<file path="src/rtl/updown_tick_counter.sv">
// Up/down counter stepped by an internal prescaler with an optional slow-rate divider.
// Supports wrap or saturate at the limits and emits a one-cycle tick per step.
module updown_tick_counter #(
  parameter int WIDTH     = 4,
  parameter int TICK_DIV  = 100000000,
  parameter int SLOW_MULT = 4,
  parameter bit SATURATE  = 1'b0
) (
  input  logic             clk_1,
  input  logic             rst_n,
  input  logic             en,
  input  logic             clr,
  input  logic             mode,
  input  logic             switch,
  input  logic             load,
  input  logic [WIDTH-1:0] load_val,
  output logic [WIDTH-1:0] counter,
  output logic             tick,
  output logic             wrap,
  output logic             tc
);

  localparam int PW = $clog2(TICK_DIV);
  // A one-step slow divider still needs a 1-bit register to stay legal.
  localparam int SW = (SLOW_MULT > 1) ? $clog2(SLOW_MULT) : 1;

  localparam logic [PW-1:0]    PRE_LAST  = PW'(TICK_DIV - 1);
  localparam logic [SW-1:0]    SLOW_LAST = SW'(SLOW_MULT - 1);
  localparam logic [WIDTH-1:0] MAX_VAL   = '1;

  logic [PW-1:0]    pre;
  logic [SW-1:0]    slow;
  logic             base_tick;
  logic             step;
  logic             at_limit;
  logic [WIDTH-1:0] next_count;

  assign base_tick  = en & (pre == PRE_LAST);
  assign step       = base_tick & (~switch | (slow == SLOW_LAST));
  assign at_limit   = mode ? (counter == '0) : (counter == MAX_VAL);
  assign next_count = mode ? (counter - WIDTH'(1)) : (counter + WIDTH'(1));
  assign tc         = at_limit;

  // NOTE: sequential state uses non-blocking assignments so every register
  // samples the pre-edge values of its neighbours, independent of block order.
  always_ff @(posedge clk_1 or negedge rst_n) begin
    if (!rst_n) begin
      pre <= '0;
    end else if (clr) begin
      pre <= '0;
    end else if (en) begin
      pre <= (pre == PRE_LAST) ? '0 : pre + PW'(1);
    end
  end

  // Leaving slow mode discards the partial count so the next base tick steps.
  always_ff @(posedge clk_1 or negedge rst_n) begin
    if (!rst_n) begin
      slow <= '0;
    end else if (clr || !switch) begin
      slow <= '0;
    end else if (base_tick) begin
      slow <= (slow == SLOW_LAST) ? '0 : slow + SW'(1);
    end
  end

  always_ff @(posedge clk_1 or negedge rst_n) begin
    if (!rst_n) begin
      counter <= '0;
      tick    <= 1'b0;
      wrap    <= 1'b0;
    end else if (clr) begin
      counter <= '0;
      tick    <= 1'b0;
      wrap    <= 1'b0;
    end else if (load) begin
      counter <= load_val;
      tick    <= 1'b0;
      wrap    <= 1'b0;
    end else if (step) begin
      tick <= 1'b1;
      if (SATURATE && at_limit) begin
        counter <= counter;
        wrap    <= 1'b0;
      end else begin
        counter <= next_count;
        wrap    <= at_limit;
      end
    end else begin
      tick <= 1'b0;
      wrap <= 1'b0;
    end
  end

endmodule

</file>
<file path="config.mk">
export PLATFORM = asap7
export DESIGN_NAME = updown_tick_counter
export DESIGN_NICKNAME = d
export VERILOG_FILES = /design/src/rtl/updown_tick_counter.sv
export SDC_FILE = /design/constraint.sdc
export NUM_CORES = 1
export LEC_CHECK = 0
export ABC_AREA = 1
export BUFFER_PORTS_ARGS = -buffer_cell BUFx4_ASAP7_75t_R
export CAP_MARGIN = 40
export CORE_ASPECT_RATIO = 0.9
export CORE_MARGIN = 1.2
export CORE_UTILIZATION = 52
export CORNER = BC
export DETAILED_ROUTE_END_ITERATION = 8
export PLACE_DENSITY = 0.78
export SLEW_MARGIN = 20
export SYNTH_ARGS = -nofsm -noshare
export SYNTH_HDL_FRONTEND = slang
export SYNTH_SLANG_ARGS = --single-unit
</file>
<file path="constraint.sdc">
# times in ps, capacitances in fF
create_clock -name clk_1 -period 310 [get_ports clk_1]
set_input_delay 62 -clock clk_1 [delete_from_list [all_inputs] [get_ports clk_1]]
set_output_delay 62 -clock clk_1 [all_outputs]
set_load 0.5 [all_outputs]
</file>
Word-level counts from Yosys, hierarchy flattened
Index checks and enable logic that the tools add are counted.

$add $sub $neg: 4. Equal/unequal tests: 3. Mux-type cells: 17. Bitwise logic cells: 4. Reductions and logical operators: 6.

Operator list (number): $mux 27 (3); $add 27x1->27 const B (1); $eq 27x27->1 const B (1); $mux 4 (4); $mux 1 (7); $mux 2 (3); $add 4x1->4 const B (1); $eq 4x4->1 const B (1); $logic_not 4->1 (1); $reduce_bool 2->1 (2); $sub 4x1->4 const B (1); $reduce_bool 3->1 (1); $add 2x1->2 const B (1); $and 1x1->1 (2); $eq 2x2->1 const B (1); $logic_not 1->1 (1); $logic_or 1x1->1 (1); $not 1->1 (1); $or 1x1->1 (1).

Register bits: 35. Bits of input ports: 11. Output and inout port bits: 7. Logic and storage cells: 39.

Depth between registers and ports, before layout
Gate-level depths: netlist (run 1).

Depth after elaboration: 6. Depth in mapped cells: 11. Gate-level depth less buffers: 10.

Least setup slack after synthesis (run 1)
OpenSTA, ideal clock, no wires.

Path kind: input -> register. From: in mode. To: reg counter[2]. Setup time: 15.0 ps. Arrival time: 187.3 ps. Required time: 295.0 ps. Path slack: 107.7 ps. Stages on the path: 7. Path buffers: 0. Cell sequence: INVx1 > FAx1 > XOR2x2 > XOR2x2 > OA21x2 > OAI21x1 > NAND2x1.

Word-level cells in the longest chain between the ends: 4.

RTL lines: start: declaration (RTL line 13) `input logic mode,`; $mux 4 (RTL line 41) `assign next_count = mode ? (counter - WIDTH'(1)) : (counter + WIDTH'(1));`; $mux 4 (RTL line 80) `end else if (step) begin`; $mux 4 (RTL line 76) `end else if (load) begin`; $mux 4 (RTL line 72) `end else if (clr) begin`; end signal: assignment (RTL line 77) `counter <= load_val;`; end signal: assignment (RTL line 83) `counter <= counter;`; end signal: assignment (RTL line 86) `counter <= next_count;`; end: declaration (RTL line 17) `output logic [WIDTH-1:0] counter,`.

Every way passes these cells. The select of a mux whose other input is x is not followed. A chain may end at the register's enable or synchronous reset.

Worst setup path in the final report (run 1)
From: reg counter[0]. To: out tc.

Word-level cells in the longest chain between the ends: 2. Elaborated cells on any way between the ends: 3.

RTL lines: $eq 4x4->1 or $logic_not 4->1 (tied branches) (RTL line 40) `assign at_limit = mode ? (counter == '0) : (counter == MAX_VAL);`; $mux 1 * (RTL line 40); end: declaration (RTL line 20) `output logic tc`.

Every way passes the cells marked *; elsewhere a longest branch is shown, timed or not.

==> qor.txt, run 1 <==
Ports - 18
Worst Path Arrival - 188 ps
DRC - 0
WL/cell - 1.58 um
Slew @ Worst Pin - 66.3 ps
status - finished, final reports clean
worst-path maximum fanout - 5
Synth Instances - 296
r2r setup slk - 91 ps
Fmax - 4010 MHz
# fillers - 385
Total Routing Usage GR - 0.0694
setup slack after layout - 60.4 ps
Yosys reg bits - 35
1st-iter DRT viols - 54
share of cells above drive strength 1 - 0.274
leakage - 21.2 nW
Netlist Area Pre-Place - 39.0 um^2
Max-cap violations - 0
global-route wire length before repair - 1100 um
Setup TNS - 0 ps
core footprint - 71.0 um^2
vias in the first global route - 2404
GP Congestion - 0.588
pre-CTS WS - 76.9 ps
worst rel slew slack - 0.793
DRT Pass-1 Iters - 3
Vias - 2517
CTS Sinks - 35
RSZ-0062 raised after global routing - false
clock insertion delay at the later pin of the skew report - 40 ps
antenna diode count - 0
GRT overflow - 0
final worst path period need - 250 ps
CTS H-Tree Depth - 2
final hold violations - 0
syn avg cell area - 0.132 um^2
Post-synth top flop - DFFASRHQNx1
clock-pin slew on the worst setup and hold paths - 26 ps
Startpoint Class - flop
Post-CTS Hold Buffers - 0
Initial Utilization - 0.549
max-slew violation count - 0
worst ir drop on vdd - 1880 uV
CTS tree - built
Tcrit/Tclk final - 0.805
pwr dens - 7010 nW/um^2
nets - 361
CP Capture Type - primary output
PostCTS Resize Cnt - 0
Post-Route WL - 643 um
fraction of registers with async set/reset - 1.00
Clock Tree Buf Depth - 2
post-synthesis cell type count - 37
area of the die - 122 um^2
largest net degree at the start of global routing - 36
Power, Total - 0.310 mW
Clock Skews - 3.76 ps
sequential share of the synthesized area - 0.340
# setup viols final - 0
Yosys warnings - 1
Detail Placement HPWL - 504 um
Post-CTS Setup Bufs - 0
chip height - 10.6 um
Setup Crit Path Kind - reg2out
Via density - 6.17
root buf cell - BUFx2
worst hold path type - in2async
post-route ant nets - 0
# rows - 29
Syn-to-layout area delta - 13.5%
Die Span X - 11.5 um
# port buffers - 17
worst path required time - 248 ps
cts bufs inserted - 5
metal layers:
metal	vias up	GRT usage	wire [um]
M1	999	-	-
M6	0	0	0
M2	1385	0.169	268
M7	-	0	0
M4	21	0.0161	51
M3	112	0.128	297
M5	0	0.0254	26
layout by cell type, fill, tap and decap left out, types with 2 or more instances in the layout:
cell type	n
AND3x2	3
TIEHIx1	35
BUFx2	5
NAND2x1	37
NAND2x2	10
OR2x2	2
OR3x1	2
INVx3	4
INVx2	5
NOR3x1	5
NOR2x2	8
AO21x1	8
BUFx4	17
OAI21x1	18
NAND3x2	2
INVx1	38
NAND3x1	8
AND3x1	17
AND4x1	2
OA21x2	13
AOI21x1	6
NOR2x1	38
XOR2x2	9
DFFASRHQNx1	35
AND2x2	10
path summary, 6_finish.rpt:
| check | from | endpoint | cells past startpoint |
|---|---|---|---|
| min reg2reg | pre[1] | pre[1] | 1 |
| max | counter[0] | tc | 5 |
| max in group asynchronous | rst_n | pre[8] | 1 |
| min | rst_n | pre[26] | 1 |
| min in group clk_1 | clr | pre[11] | 2 |
| max reg2reg | pre[14] | pre[18] | 7 |
area by class of cell:
type	count	area [um^2]	area share
Timing Repair Buffer	18	1.82	0.0412
Clock inverter	1	0.0729	0.00165
Tap cell	58	1.69	0.0382
Inverter	47	2.26	0.0510
Sequential cell	35	13.3	0.300
Tie cell	35	1.53	0.0346
Clock buffer	7	0.773	0.0175
Multi-Input combinational cell	207	22.9	0.516
kinds of logic (layout without fill, tap and decap cells):
family	after synthesis	after routing	synth area share
buffers and inverters	53	73	0.0725
DFF	35	35	0.340
adders and majority gates	1	1	0.00523
other	1	35	0.00112
xor gates and xnor gates	10	10	0.0411
and+or+nand+nor	148	148	0.403
AOI/OAI and AO/OA	48	48	0.136
worst max-delay path, stage by stage (launching register included):
cell         delay (ps)
DFFASRHQNx1          60
INVx1                18
OR5x1                32
OA21x2               16
INVx1                 6
BUFx4                16
sequential cells by signal, indices dropped and copies added, names as in the netlist:
name	cells
counter	4
pre	27
tick	1
wrap	1
slow	2
per-stage QoR:
stage | instances | utilization | hold slack, ps | area [um^2]
floorplan | 330 | - | 45.1 | 40.5
global placement | 400 | 0.611 | 47.4 | 43.4
detailed placement | 400 | 0.611 | 47.9 | 43.4
CTS | 408 | 0.623 | 30.1 | 44.3
global route | 408 | 0.623 | 28.2 | 44.3
finish | 408 | 0.623 | 28.9 | 44.3
synth_stat cells, types with 2 or more instances:
| library cell | number | area share |
|---|---|---|
| AND3x2 | 3 | 0.0079 |
| NOR2x1 | 38 | 0.085 |
| OR2x2 | 2 | 0.0045 |
| NAND2x1 | 37 | 0.083 |
| OA21x2 | 13 | 0.034 |
| BUFx2 | 3 | 0.0056 |
| AND3x1 | 17 | 0.038 |
| INVx2 | 5 | 0.0075 |
| NOR3x1 | 5 | 0.021 |
| AND2x2 | 10 | 0.022 |
| AOI21x1 | 6 | 0.018 |
| OAI21x1 | 18 | 0.054 |
| XOR2x2 | 9 | 0.037 |
| AND4x1 | 2 | 0.0052 |
| INVx1 | 38 | 0.043 |
| NOR2x2 | 8 | 0.030 |
| DFFASRHQNx1 | 35 | 0.34 |
| OR3x1 | 2 | 0.0045 |
| AO21x1 | 8 | 0.018 |
| NAND3x2 | 2 | 0.015 |
| NAND3x1 | 8 | 0.033 |
| INVx3 | 3 | 0.0056 |
| NAND2x2 | 10 | 0.037 |
report_power, final:
part           internal [mW]  switching, mW
Combinational         0.0332         0.0401
Clock                 0.0597         0.0609
Sequential             0.108        0.00819
Power figures use the tool's default switching activity.
==> inputs of run 2 (changes only) <==
Settings changed: PLACE_DENSITY 0.78 to 0.81.
Clock period 310 ps to 210 ps, I/O delays scaled along.
==> run 2 against run 1 <==
Against the previous run:
- the flow now finishes with violations (setup timing)
- total power is 49% higher
- combinational power is 75% higher
- utilization is 3.4 points higher
- routed wire length is 10% higher
- clock power is 36% higher
- critical path depth stayed put
- clock-buffer cell count is 1 higher
- clock skew is 0.16 ps lower
- largest power group is now registers
- register-to-register slack worse by 82 ps
- sequential power is 47% higher
- non-clock buffer count is 27 higher
==> qor.txt, run 2 (same netlist as run 1, synthesis figures left out) <==
area of the die - 122 um^2
Syn-to-layout area delta - 19.7%
# fillers - 387
Worst Path Arrival - 168 ps
Post-Route WL - 709 um
Largest register FFs - 27
placed instance count - 418
Area after DPL - 45.0 um^2
RSZ-0062 raised after global routing - true
Clock Skews - 3.60 ps
pwr dens - 9890 nW/um^2
reg2reg start - pre[7]
DRC - 0
WL/cell - 1.63 um
Die Span X - 11.5 um
Max-cap violations - 0
worst hold path type - in2async
core footprint - 71.0 um^2
Ports - 18
nets - 388
setup slack after layout - -0.454 ps
most frequent cells in the layout - NOR2x1, NAND2x1, DFFASRHQNx1, TIEHIx1, INVx1
post-route ant nets - 0
chip height - 10.6 um
GP Congestion - 0.579
worst rel slew slack - 0.767
violated checks - setup timing
Clock Tree Buf Depth - 2
# setup viols final - 1
final hold violations - 0
GRT overflow - 0
max-slew violation count - 0
Startpoint Class - flop
worst path required time - 168 ps
Via density - 6.33
Initial Utilization - 0.549
status - finished, violations left
final worst path period need - 210 ps
Tcrit/Tclk final - 1.00
Setup Crit Path Kind - reg2out
leakage - 24.6 nW
CTS tree - built
antenna diode count - 0
worst-path maximum fanout - 2
Vias - 2753
DRT Pass-1 Iters - 2
Slew @ Worst Pin - 74.4 ps
FF-to-FF path depth - 7
global-route wire length before repair - 1200 um
clock-pin slew on the worst setup and hold paths - 23 ps
Fmax - 4750 MHz
fin area - 46.7 um^2
# rows - 29
Most flops, register - pre
r2r setup slk - 8 ps
CTS H-Tree Depth - 2
# port buffers - 17
Top Registers - pre x27, counter x4, slow x2
commonest non-fill, non-tap cell in the layout - NOR2x1
clock insertion delay at the later pin of the skew report - 39 ps
largest net degree at the start of global routing - 36
FF-to-FF End - pre[13]
worst ir drop on vdd - 3250 uV
vias in the first global route - 2533
Total Routing Usage GR - 0.0759
CTS Sinks - 35
CP Capture Type - primary output
Detail Placement HPWL - 570 um
root buf cell - BUFx2
cts bufs inserted - 5
share of cells above drive strength 1 - 0.337
post-route insts no fill - 435
1st-iter DRT viols - 64
run 2: cell count changes in the layout (fill, tap and decap cells not counted):
cell    before  now
BUFx3        1   28
INVx1       38   34
INVx2        5    9
BUFx12       1    0
BUFx2        5    6
BUFx4       17   16
BUFx6f       0    1
BUFx8        1    2
INVx3        4    3
run 2: worst max path at each step:
| stage | from | endpoint | slack [ps] | depth (start not counted) |
|---|---|---|---|---|
| 6_report | counter[2] | tc | -0.5 | 5 |
| 5_1_grt | counter[2] | tc | -4 | 5 |
| 4_1_cts | counter[2] | tc | 1 | 5 |
| 3_5_place_dp | mode | counter[2] | 11 | 8 |
| 3_3_place_gp | mode | counter[2] | 13 | 8 |
| 2_1_floorplan | pre[14] | pre[13] | 13 | 7 |
run 2: per-layer routing:
metal | wire (um) | track usage
M7 | 0 | 0
M6 | 0 | 0
M5 | 20 | 0.0203
M4 | 68 | 0.0168
M3 | 335 | 0.144
M2 | 285 | 0.188
run 2: area by class of cell:
| class | count | area (um^2) | area share |
|---|---|---|---|
| Timing Repair Buffer | 45 | 4.23 | 0.0906 |
| Inverter | 47 | 2.32 | 0.0497 |
| Tie cell | 35 | 1.53 | 0.0328 |
| Sequential cell | 35 | 13.3 | 0.284 |
| Multi-Input combinational cell | 207 | 22.9 | 0.490 |
| Tap cell | 58 | 1.69 | 0.0362 |
| Clock buffer | 8 | 0.787 | 0.0169 |
run 2: what timing repair did:
action,CTS,global route
setup endpoints to repair,1,1
setup buffers,8,1
hold buffers,0,0
cloned,0,0
pin swaps,2,1
resized for setup,3,3
run 2: metrics by stage:
stage / TNS [ps] / hold slack, ps / power [mW] / utilization / setup slack [ps]
floorplan: 0 / 25.1 / 0.259 / - / 12.7
global placement: 0 / 47.3 / 0.289 / 0.634 / 13.5
detailed placement: 0 / 48.7 / 0.291 / 0.634 / 10.8
CTS: 0 / 13.1 / 0.462 / 0.655 / 1.00
global route: -4.11 / 9.98 / 0.477 / 0.657 / -4.11
finish: -0.454 / 11.1 / 0.461 / 0.657 / -0.454
run 2: critical path, cell delays in order (launching register included):
cell	delay, ps
DFFASRHQNx1	51
BUFx3	18
OR3x1	23
OA21x2	21
INVx2	6
BUFx6f	11
run 2: power breakdown:
part	switching, mW	total [mW]	leakage (nW)	internal, mW
Clock	0.0830	0.164	0.565	0.0807
Sequential	0.0104	0.170	3.55	0.160
Combinational	0.0664	0.128	20.5	0.0614
Total	0.160	0.461	24.6	0.302
==> inputs of run 3 (changes only) <==
Settings changed: CORE_UTILIZATION 52 to 55, PLACE_DENSITY 0.81 to 0.84.
==> run 3 against run 2 <==
Against the previous run:
- first-iteration DRC count fell by 19%
- largest cell class unchanged
- final area rose by 0.12%
- maximum frequency down 2.2%
- the flow still finishes with violations (setup timing)
- routed wire length increased by 0.14%
- utilization grew 2.1 points
- critical path depth unchanged
- sequential power is essentially flat
- die area shrank 4.3%
- worst hold slack worse by 1.9 ps
- setup slack got worse by 4.8 ps
==> qor.txt, run 3 (same netlist as run 1, synthesis figures left out) <==
instance count on the critical path - 5
1st-iter DRT viols - 52
# port buffers - 17
clock insertion delay at the later pin of the skew report - 40 ps
worst hold path type - in2async
M2 WL - 266 um
CP Capture Type - primary output
GP Congestion - 0.577
worst rel slew slack - 0.784
DR WL M4 - 71 um
# fillers - 368
core footprint - 68.9 um^2
FF-to-FF path depth - 8
Most flops, register - pre
M3 WL post-DR - 350 um
violated checks - setup timing
post-route ant nets - 0
chip height - 10.4 um
Worst Path Arrival - 173 ps
leakage - 24.8 nW
WHS - 9.21 ps
Die Span X - 11.3 um
worst ir drop on vdd - 3320 uV
clock-pin slew on the worst setup and hold paths - 27 ps
global-route wire length before repair - 1190 um
Final Util - 0.678
cts bufs inserted - 5
# rows - 29
Startpoint Class - flop
commonest non-fill, non-tap cell in the layout - NOR2x1
CP delay by family, top - flip-flops
Max-cap violations - 0
Post-Route WL - 710 um
area of the die - 117 um^2
slowest stage delay, CP - 52 ps
Clock Skews - 4.15 ps
CTS Sinks - 35
Setup Crit Path Kind - reg2out
Ports - 18
DRT Pass-1 Iters - 2
root buf cell - BUFx2
placed instance count - 416
RSZ-0062 raised after global routing - true
Via density - 6.21
Tcrit/Tclk final - 1.02
Post-CTS Hold Buffers - 0
Initial Utilization - 0.566
Syn-to-layout area delta - 19.8%
Detail Placement HPWL - 563 um
GRT overflow - 0
final worst path period need - 215 ps
CTS H-Tree Depth - 2
slowest cell on the critical path - DFFASRHQNx1
Clock Tree Buf Depth - 2
worst-path maximum fanout - 2
WL/cell - 1.63 um
CP bufs+invs - 3
final hold violations - 0
pre-CTS WS - 11.5 ps
max-slew violation count - 0
CTS tree - built
DRC - 0
share of cells above drive strength 1 - 0.336
vias in the first global route - 2608
pwr dens - 10000 nW/um^2
Slew @ Worst Pin - 69.0 ps
most frequent cells in the layout - NOR2x1, NAND2x1, INVx1, DFFASRHQNx1, TIEHIx1
Reg area - 13.3 um^2
Largest register FFs - 27
nets - 389
status - finished, violations left
worst path required time - 168 ps
Top Registers - pre x27, counter x4, slow x2
largest net degree at the start of global routing - 36
Fmax - 4650 MHz
Total Routing Usage GR - 0.0789
Setup TNS - -5.20 ps
# setup viols final - 1
antenna diode count - 0
setup slack after layout - -5.20 ps
post-route insts no fill - 436
Vias - 2706
CP cell instances - BUFx3 > OR3x1 > OA21x2 > INVx2 > BUFx6f
multi-input combinational cell area - 22.9 um^2
## run 3: worst reg2reg max path, delay by kind of cell (launching register included)
| kind | cells | stage delay [ps] |
|---|---|---|
| flip-flops | 1 | 54 |
| XOR/XNOR | 2 | 52 |
| buffers and inverters | 2 | 36 |
| AO/OA/AOI/OAI | 2 | 25 |
| adder cells (fa/ha/maj) | 1 | 18 |
| AND/OR/NAND/NOR | 1 | 11 |
## run 3: cell type report
type / count / share of cell area
repair buffers: 46 / 0.0923
multi-input cells: 207 / 0.489
flip-flops and latches: 35 / 0.284
clock inverters: 2 / 0.00374
inverters: 47 / 0.0493
tie cells: 35 / 0.0328
well taps: 58 / 0.0362
clock buffers: 6 / 0.0128
## run 3: worst paths after layout
path / from / end / slack (ps)
worst max-delay path: counter[2] / tc / -5
worst min-delay path: rst_n / counter[2] / 9
worst max register to register: counter[0] / counter[2] / 5
worst min register to register: pre[1] / pre[1] / 49
max in group asynchronous: rst_n / pre[25] / 183
min in group clk_1: clr / pre[11] / 19
## run 3: timing repair
| action | 4_1_cts | 5_1_grt |
|---|---|---|
| gates cloned | 0 | 0 |
| setup buffers | 8 | 4 |
| pin swaps | 2 | 3 |
| gates resized for setup | 5 | 0 |
| setup endpoints to repair | 1 | 9 |
## run 3: report_power, final
group | internal (mW) | switching [mW]
combinational | 0.0627 | 0.0669
clock | 0.0713 | 0.0966
sequential | 0.160 | 0.0103
total | 0.294 | 0.174
## run 3: stage by stage
| stage | instance area, um^2 | power (mW) |
|---|---|---|
| floorplan | 40.5 | 0.259 |
| global placement | 44.8 | 0.288 |
| CTS | 46.4 | 0.467 |
| detailed placement | 44.8 | 0.289 |
| finish | 46.7 | 0.467 |
| global route | 46.7 | 0.480 |
## run 3: per-layer routing
layer  track usage  part of all wire  vias up
M5          0.0222             0.031        0
M1               -                 -     1055
M2           0.187              0.37     1482
M4          0.0182              0.10       21
M6               0                 0        0
M7               0                 0        -
M3           0.156              0.49      148
